### config.mk
export PLATFORM = ihp-sg13g2
export DESIGN_NAME = multiply
export DESIGN_NICKNAME = d
export VERILOG_FILES = /design/src/rtl/multiply.sv
export SDC_FILE = /design/constraint.sdc
export NUM_CORES = 1
export LEC_CHECK = 0
export BUFFER_PORTS_ARGS = -buffer_cell sg13g2_buf_4
export CORE_ASPECT_RATIO = 1.4
export CORE_UTILIZATION = 50
export CTS_BUF_LIST = sg13g2_buf_4
export CTS_CLUSTER_DIAMETER = 150
export DETAILED_ROUTE_END_ITERATION = 8
export PLACE_DENSITY_LB_ADDON = 0.12
export SLEW_MARGIN = 20
export SYNTH_ARGS = -nofsm -noshare
export SYNTH_HDL_FRONTEND = slang
export SYNTH_SLANG_ARGS = --single-unit
### constraint.sdc
create_clock -name clk -period 4.6 [get_ports clk]
set_clock_uncertainty 0.1 [all_clocks]
set_input_delay 0.46 -clock clk [delete_from_list [all_inputs] [get_ports clk]]
set_output_delay 0.46 -clock clk [all_outputs]
set_load 0.01 [all_outputs]
### src/rtl/multiply.sv
// Two-stage valid/ready signed multiplier: S1 registers the operand pair,
// S2 registers the full-precision product sign-extended to RESW.
module multiply #(
  parameter int unsigned ARGW = 12,
  parameter int unsigned ARGN = 2,
  parameter int unsigned RESW = 24
) (
  input  logic                 clk,
  input  logic                 rst,
  input  logic                 arg_valid,
  input  logic [ARGN*ARGW-1:0] arg_data,
  output logic                 arg_ready,
  output logic                 res_valid,
  output logic [RESW-1:0]      res_data,
  input  logic                 res_ready
);

  localparam int unsigned PW = 2 * ARGW;

  if (ARGN != 2) begin : g_bad_argn
    $error("multiply: ARGN must be 2");
  end
  if (RESW < PW) begin : g_bad_resw
    $error("multiply: RESW must be at least 2*ARGW");
  end

  logic                   v1;
  logic                   v2;
  logic signed [ARGW-1:0] a1;
  logic signed [ARGW-1:0] b1;
  logic signed [PW-1:0]   prod;
  logic                   s1_load;
  logic                   s2_load;

  // A stage may load when it is empty or the stage after it is moving.
  assign s2_load   = !v2 || res_ready;
  assign s1_load   = !v1 || s2_load;
  assign arg_ready = !rst && s1_load;
  assign res_valid = v2;

  // Both operands signed, so the PW-bit product is exact including (-2^(ARGW-1))^2.
  assign prod = a1 * b1;

  always_ff @(posedge clk) begin
    if (rst) begin
      v1       <= 1'b0;
      v2       <= 1'b0;
      a1       <= '0;
      b1       <= '0;
      res_data <= '0;
    end else begin
      if (s2_load) begin
        v2       <= v1;
        res_data <= RESW'(prod);
      end
      // Bubbles advance too: a load with arg_valid low clears v1.
      if (s1_load) begin
        v1 <= arg_valid;
        a1 <= arg_data[ARGW-1:0];
        b1 <= arg_data[PW-1:ARGW];
      end
    end
  end

endmodule

== Word-level counts from Yosys, hierarchy flattened ==
Index checks and enable logic that the tools add are counted.
Widths: inputs -> output; s select.

* Bits in read-only memories: 0
* Input bits: 28
* Output and inout bits: 26
* Memories kept: 0
* Bits in latches: 0
* Word-level logic and storage cells: 12
* Memory bits (writable): 0
* Register bits after elaboration: 50

* Multiply operators: 1
* Reduce and logical (&&, ||, !) cells: 6
* Divide/modulo/power cells: 0
* Shifts and indexed selects: 0
* Equal/unequal tests: 0
* Bitwise gates (word level): 0
* Order comparisons: 0
* Muxes and demuxes: 0
* Add/subtract/negate cells: 0

{| class="wikitable"
|+ Operators with widths
! kind !! count
|-
| $mul 12x12->24 || 1
|-
| $logic_not 1->1 || 3
|-
| $logic_or 1x1->1 || 2
|-
| $logic_and 1x1->1 || 1
|}

== Logic depth before layout (Yosys ltp) ==
Gate-level depths: netlist of the first run.

* Depth after elaboration: 4
* Gate-level depth with buffers: 29

== Worst setup path before layout of the first run ==
Ideal clock, no wire load.

* Kind: register -> register
* Start point: register a1[1]
* End point: register res_data[23]
* Arrival: 3282 ps
* Setup slack: 1089 ps
* Stages on the path, launching flop included: 29
* Cells stage by stage: dfrbpq_1 -> buf_16 -> nand2_2 -> xor2_1 -> xnor2_1 -> a221oi_1 -> or3_1 -> buf_2 -> nand2_2 -> a221oi_1 -> o21ai_1 -> buf_1 -> and3_1 -> o21ai_1 -> a22oi_1 -> buf_4 -> a221oi_1 -> a221oi_1 -> a221oi_1 -> nor3_1 -> o21ai_1 -> a22oi_1 -> o21ai_1 -> a21oi_1 -> o21ai_1 -> a21oi_2 -> xnor2_1 -> nor2_2 -> nor3_1

* Word-level cells in the longest chain between the ends: 1

{| class="wikitable"
|+ Ends and longest elaborated chain
! item !! RTL line !! text
|-
| start, declared || 29 || <nowiki>logic signed [ARGW-1:0] a1;</nowiki>
|-
| start signal, assigned || 59 || <nowiki>a1 <= arg_data[ARGW-1:0];</nowiki>
|-
| $mul 12x12->24 || 42 || <nowiki>assign prod = a1 * b1;</nowiki>
|-
| end signal, assigned || 54 || <nowiki>res_data <= RESW'(prod);</nowiki>
|-
| end, declared || 14 || <nowiki>output logic [RESW-1:0] res_data,</nowiki>
|}

Every way passes these cells.
A chain may end at the register's enable or synchronous reset.

== Worst setup path after layout of the first run ==
* Start point: register b1[3]
* End point: register res_data[23]

* Word-level cells in the longest chain between the ends: 1

{| class="wikitable"
|+ Ends and longest elaborated chain
! item !! RTL line !! text
|-
| start, declared || 30 || <nowiki>logic signed [ARGW-1:0] b1;</nowiki>
|-
| start signal, assigned || 60 || <nowiki>b1 <= arg_data[PW-1:ARGW];</nowiki>
|-
| $mul 12x12->24 || 42 ||
|}

Every way passes these cells.

==> run metrics, run 1 <==
status=completed; initial antenna violation count=0; Setup WS pre-CTS=about 0.32 ns; CTS root buffer=buf_4; Synth cell types=33; setup ws final=about 0.46 ns; worst setup path category=reg2reg; max cap viols=0; placed insts=roughly 1,500; gpl congestion=0.465; diode count=0; Initial Util=50.9%; final period utilization=between 80 and 90%; total CTS buffers=9; CP endpoint kind=flop; Tmin final=around 4.1 ns; share of layout cells above drive strength 1=5.75%; I/O Buffers=53; HP Class=reg2reg; max-fanout violation count=0; Via Count=just over 9,000; Yosys reg bits=50; # IOs=54; Hold Worst Slack=approximately 0.20 ns; Nets=1,555; relative slew slack=between 80% and 90%; ys flop type=dfrbpq_1; highest clock rate=242 MHz; Setup TNS=0 ns; Critical-path top delay cell=a221oi_1; Slew @ Worst Pin=~0.47 ns; number of global-route vias before repair=about 8,200; Most common cell on crit path=o21ai_1; first-pass GRT wire length=~53,000 um; Mapped Avg Cell Area=around 11 sq um; final core occ=between 50% and 60%; Worst Path Required=between 4 and 5 ns; CP Data Arrival Time=between 4 and 5 ns; DRT iter0 DRCs=617; post-synthesis sequential area ratio=15.3%; DR DRC count=0; die width=approximately 190 um; Worst-Skew Late Latency=0.24 ns; CP max stage delay=about 0.23 ns; HPWL after DPL=roughly 27,000 um; total global routing track utilization=a little under a tenth; Clk pin slew, worst setup/hold paths=0.06 ns; hold buffers post-CTS=0; maximum fanout along the worst path=8; Avg WL per Cell=21.7 um; Placeable Area=~31,000 sq um; max-slew violations=0; cells after synthesis=around 1,400; clk buf depth=2; Metal3 WL=roughly 11,000 um; Lkg Pwr=about 0.94 uW; CTS Sinks=50; final std cells w/o fill=around 1,500; CTS tree=done; pin count of the biggest net entering global routing=9; grt ovf=0; Vias/cell=5.97; tap cells=0; drt pass-1 iters=5; DIE AREA=45,800 sq um; Layout area overhead=7.36%; crit start category=flop; ANT nets after route=0; mapped cell area=about 16,000 sq um; Pwr Density=about 99 nW/um^2; final WL=about 33,000 um; Placement Rows=55; H-tree level count=3; Die Ht=between 200 and 250 um; Final Hold Fails=0; Metal4 wire length=2040 um; WL Metal2=20,000 um; Synth Warn #=1; Max IR drop VDD=about 3400 uV; final setup vio count=0
[what timing repair did]
| item | CTS | global route |
|---|---|---|
| setup buffers | 0 | 18 |
| gates resized for setup | 0 | 12 |
| endpoints found under the setup margin | 0 | 3 |
[layer usage]
metal	part of all wire [%]	GRT usage (%)
Metal5	0	0
Metal4	6.1	0.358
Metal3	34	11.4
Metal2	60	28.2
[per-stage QoR]
step / instance area, sq um / power (uW)
6_report: 17100 / 1700
3_3_place_gp: 16800 / 1490
4_1_cts: 16900 / 1690
2_1_floorplan: 16300 / 1310
3_5_place_dp: 16800 / 1500
5_1_grt: 17100 / 1820
[registers in the layout, summed over array words and instances, names as in the netlist]
register	flops
b1	12
a1	12
v1	1
res_data	24
res_valid	1
[logic make-up (layout without fill, tap and decap cells)]
group                     Yosys count  after routing  share of synthesized area (%)
other                               1             50                         0.0455
buffers and inverters             124            209                           7.30
and+or+nand+nor                   628            628                           32.0
DFF                                50             50                           15.3
muxes                               3              3                          0.341
xor gates and xnor gates          286            286                           26.0
AOI/OAI and AO/OA                 305            305                           19.0
[synth_stat cells (16+ instances only)]
master	instances	area (sq um)
nand3_1	17	154
a21oi_1	105	953
o21ai_1	125	1130
nor2b_1	16	145
buf_1	61	443
inv_1	27	147
nor3_1	30	272
a22oi_1	27	293
a21o_1	25	318
or2_1	36	327
a221oi_1	21	305
nand4_1	20	218
nand2_1	284	2060
and2_1	48	435
nor2_1	112	813
xor2_1	69	1000
xnor2_1	217	3150
dfrbpq_1	50	2450
nand2b_1	36	327
[final cells by class]
class	count	area, sq um
Inverter	27	147
Sequential cell	50	2450
Clock buffer	9	131
Timing Repair Buffer	167	1640
Multi-Input combinational cell	1222	12400
Fill cell	1967	14200
Tie cell	50	363
Clock inverter	6	32.7
[report_power, final]
part	internal (uW)	switching, uW
sequential	666	30.3
combinational	357	453
clock	76.5	115
total	1100	599
[worst max-delay path: cells and delay by family, from the launching register on]
| kind | cells | cell delay, ns |
|---|---|---|
| flops | 1 | 0.20 |
| simple gates | 10 | 1.36 |
| compound gates | 12 | 1.78 |
| xor+xnor | 1 | 0.10 |
| buf+inv | 3 | 0.46 |
[layout by cell type, fill, tap and decap left out, types with 21 or more instances in the layout]
cell,n
a22oi_1,27
nand2_1,284
o21ai_1,125
buf_4,63
nor3_1,29
buf_1,102
or2_1,36
xnor2_1,217
a21oi_1,104
xor2_1,69
and2_1,48
inv_1,33
nand2b_1,36
nor2_1,112
tiehi,50
dfrbpq_1,50
a21o_1,25
a221oi_1,21
[worst paths after layout]
check / cells past startpoint / slack (ns) / from / endpoint
worst min register to register: 2 / 0.20 / a1[4] / a1[4]
worst min-delay path: 2 / 0.20 / a1[4] / a1[4]
worst max-delay path: 26 / 0.46 / b1[3] / res_data[23]
worst max register to register: 26 / 0.46 / b1[3] / res_data[23]
No activity file was read; power rests on OpenSTA's default activity.
==> run 2: changes to the inputs <==
Settings changed: CELL_PAD_IN_SITES_DETAIL_PLACEMENT set to 1, CELL_PAD_IN_SITES_GLOBAL_PLACEMENT set to 1, CORE_UTILIZATION 50 to 49.
==> run metrics, run 2 (synthesis results as in run 1) <==
Lkg Pwr=around 0.83 uW; grt ovf=0; relative slew slack=81.1%; final std cells w/o fill=~1,500; share of layout cells above drive strength 1=~5.5%; Sequential Area=between 2000 and 2500 sq um; CTS Sinks=50; DRT iter0 DRCs=585; CP endpoint kind=flop; Setup WS pre-CTS=0.255 ns; Final Hold Fails=0; Placeable Area=approximately 32,000 sq um; multi-input combinational cell area=between 10,000 and 15,000 sq um; placed insts=between 1,000 and 1,500; initial antenna violation count=0; # IOs=between 50 and 60; CP Data Arrival Time=around 4.2 ns; diode count=0; pin count of the biggest net entering global routing=9; Setup TNS=0 ns; CP top delay family=compound AO/OA/AOI/OAI gates; Most common cell on crit path=xnor2_1; final WL=37,600 um; final core occ=a little over half; Top reg by flops=res_data; Slew @ Worst Pin=between 0.4 and 0.5 ns; die width=about 190 um; Overall Power=roughly 1700 uW; H-tree level count=3; reg2reg start=a1[2]; DIE AREA=between 40,000 and 50,000 sq um; Initial Util=about half; WP buf/inv=3; maximum fanout along the worst path=8; status=completed; HPWL after DPL=between 30,000 and 40,000 um; commonest non-fill, non-tap cells in the layout=nand2_1 (284), xnor2_1 (217), o21ai_1 (125); max FFs per register=24; Worst Path Required=around 4.6 ns; Flop pwr share=between 40 and 50%; total global routing track utilization=around 11%; first-pass GRT wire length=59,900 um; Layout area overhead=7.19%; Clk pin slew, worst setup/hold paths=about 0.05 ns; hold buffers post-CTS=0; Max IR drop VDD=2570 uV; total CTS buffers=9; Tmin final=between 4 and 5 ns; worst setup path start=a1[2]; internal power=roughly 1100 uW; Min-Delay Path Depth=2; final period utilization=between 90% and 100%; drt pass-1 iters=4; ANT nets after route=0; HP Start=res_data[13]; Metal2 usage=33.4%; highest clock rate=237 MHz; crit start category=flop; max-fanout violation count=0; tap cells=0; Nets=roughly 1,600; GRT Metal4 Usage=0.857%; Worst-Skew Late Latency=roughly 0.24 ns; fillcell total=~2,600; CP max stage delay=approximately 0.26 ns; Avg WL per Cell=between 20 and 25 um; combinational power share=48.3%; worst setup path category=reg2reg; R2R cell count=26; setup ws final=approximately 0.37 ns; CTS root buffer=buf_4; Die Ht=around 250 um; number of global-route vias before repair=between 8,000 and 9,000; Critical-path top delay cell=dfrbpq_1; I/O Buffers=between 50 and 60; max cap viols=0; CP Depth=26; Psw=about 600 uW; GR Util Metal3=11.8%; commonest non-fill, non-tap cell in the layout=nand2_1; HP Class=reg2reg; Via Count=a little over 9,000; final setup vio count=0; Clock Power Share=between 10% and 20%; gpl congestion=0.467; Sw Ratio=a little over a third; Placement Rows=between 50 and 60; Pwr Density=100 nW/um^2; CTS tree=done; DR DRC count=0; GR peak layer=Metal2; clk buf depth=2; Vias/cell=about 6.1; biggest regs=res_data x24, a1 x12, b1 x12; max-slew violations=0; R2R setup slack=roughly 0.37 ns
==> run 2: routing by layer <==
| metal | wire length, um | up-vias |
|---|---|---|
| Metal1 | - | 4841 |
| Metal2 | 23600 | 4208 |
| Metal3 | 12000 | 226 |
| Metal4 | 1940 | 4 |
| Metal5 | 4 | - |
==> run 2: tightest hold or removal path: stages (launching register included) <==
cell	delay (ns)
dfrbpq_1	0.19
nand2_1	0.04
a21oi_1	0.05
==> run 2: area by class of cell <==
type,count,area share (%)
sequential,50,14.3
inverter,27,0.859
clock buffer,9,0.763
clock inverter,6,0.191
timing repair buffer,165,9.43
tie,50,2.12
multi-input combinational,1222,72.3
==> run 2: final timing paths <==
kind / endpoint
max: res_data[23]
max reg2reg: res_data[23]
min reg2reg: res_data[13]
min: res_data[13]
==> run 2: power groups by stage <==
stage               Sequential (uW)  Clock [uW]  Combinational, uW
floorplan                       702           0                605
global placement                705           0                785
detailed placement              708           0                808
CTS                             699         198                813
global route                    704         213                929
finish                          698         191                829
==> run 2: stage by stage <==
| stage | hold slack [ns] | cell area, sq um |
|---|---|---|
| after floorplan | 0.184 | 16300 |
| after global placement | 0.187 | 16800 |
| after detailed placement | 0.195 | 16800 |
| after CTS | 0.211 | 16900 |
| after global routing | 0.230 | 17100 |
| final | 0.205 | 17100 |
==> run 2: timing repair <==
action,4_1_cts,5_1_grt
gates resized for setup,0,7
setup endpoints to repair,0,4
hold endpoints to repair,0,0
setup buffers,0,16
==> run 3: changes to the inputs <==
Settings changed: CORE_ASPECT_RATIO 1.4 to not set.
==> run metrics, run 3 (synthesis results as in run 1) <==
diode count=0; CTS tree=done; CP Data Arrival Time=4.22 ns; fillcell total=2,537; crit start category=flop; Tmin final=between 4 and 5 ns; grt ovf=0; Worst Path Required=about 4.6 ns; CTS Sinks=50; drt pass-1 iters=5; Max IR drop VDD=1470 uV; max FFs per register=24; Die Ht=between 200 and 250 um; relative slew slack=between 70% and 80%; total CTS buffers=9; commonest non-fill, non-tap cell in the layout=nand2_1; Clk pin slew, worst setup/hold paths=0.05 ns; pin count of the biggest net entering global routing=9; Nets=between 1,500 and 2,000; Slew @ Worst Pin=0.578 ns; final setup vio count=0; HPWL after DPL=approximately 30,000 um; ANT nets after route=0; HP Class=reg2reg; Avg WL per Cell=around 23 um; placed insts=1,494; H-tree level count=3; highest clock rate=around 240 MHz; number of global-route vias before repair=roughly 9,500; Placement Rows=between 40 and 50; Hold Worst Slack=about 0.20 ns; Layout area overhead=6.69%; RSZ-0062 raised after global routing=no; Top reg by flops=res_data; Final Hold Fails=0; max-fanout violation count=0; Via Count=~8,900; Setup TNS=0 ns; final period utilization=about nine tenths; max cap viols=0; biggest regs=res_data x24, a1 x12, b1 x12; final core occ=53.3%; CP endpoint kind=flop; die width=between 200 and 250 um; initial antenna violation count=0; status=completed; clk buf depth=2; Lkg Pwr=between 0.8 and 0.9 uW; # IOs=54; tap cells=0; DR DRC count=0; I/O Buffers=53; final WL=about 35,000 um; DIE AREA=between 40,000 and 50,000 sq um; share of layout cells above drive strength 1=about 5.4%; final std cells w/o fill=~1,500; Pwr Density=99.1 nW/um^2; gpl congestion=0.532; first-pass GRT wire length=around 57,000 um; Worst-Skew Late Latency=~0.25 ns; CP max stage delay=between 0.2 and 0.25 ns; DRT iter0 DRCs=between 300 and 400; Vias/cell=5.89; worst setup path category=reg2reg; maximum fanout along the worst path=8; Overall Power=1690 uW; total global routing track utilization=roughly 10%; max-slew violations=0; Critical-path top delay cell=dfrbpq_1; Most common cell on crit path=o21ai_1; Placeable Area=around 32,000 sq um; Initial Util=about half; hold buffers post-CTS=0; CTS root buffer=buf_4; commonest non-fill, non-tap cells in the layout=nand2_1 (284), xnor2_1 (217), o21ai_1 (125)
run 3: cell type report:
cell class | count | area (sq um) | area share, %
multi-input cells | 1222 | 12400 | 72.7
flip-flops and latches | 50 | 2450 | 14.4
repair buffers | 154 | 1530 | 8.97
tie cells | 50 | 363 | 2.13
inverters | 27 | 147 | 0.863
clock buffers | 9 | 131 | 0.767
clock inverters | 6 | 32.7 | 0.192
run 3: layer usage:
layer   wire length, um  GRT usage [%]  vias to the layer above
Metal5                0              0                        -
Metal3            16600           17.6                      135
Metal1                -              -                     4814
Metal2            17500           23.8                     3995
Metal4              769              0                        0
run 3: worst max-delay path, delay by kind of cell (launching register included):
kind                   cells  cell delay [ns]
XOR/XNOR                   3             0.48
buffers and inverters      1             0.20
flip-flops                 1             0.22
AO/OA/AOI/OAI             11             1.67
AND/OR/NAND/NOR           10             1.42
run 3: path summary, 6_finish.rpt:
kind,start,endpoint,slack [ns],depth (start not counted)
hold reg to reg,res_data[10],res_data[10],0.20,2
hold / removal,res_data[10],res_data[10],0.20,2
setup reg to reg,a1[5],res_data[23],0.39,25
setup / recovery,a1[5],res_data[23],0.39,25
run 3: timing repair:
action / CTS / global route
endpoints found under the setup margin: 0 / 3
gates resized for setup: 0 / 6
setup buffers: 0 / 9
endpoints found under the hold margin: 0 / 0
run 3: metrics by stage:
| step | instance area, sq um | setup WS [ns] |
|---|---|---|
| global route | 17000 | 0.0243 |
| CTS | 16900 | 0.220 |
| detailed placement | 16700 | 0.241 |
| floorplan | 16300 | 1.09 |
| finish | 17000 | 0.394 |
| global placement | 16700 | 0.507 |
run 3: power by group:
group	switching [uW]	internal, uW	total, uW
Sequential	29.6	667	697
Combinational	464	350	814
Clock	102	76.1	179
Total	595	1090	1690
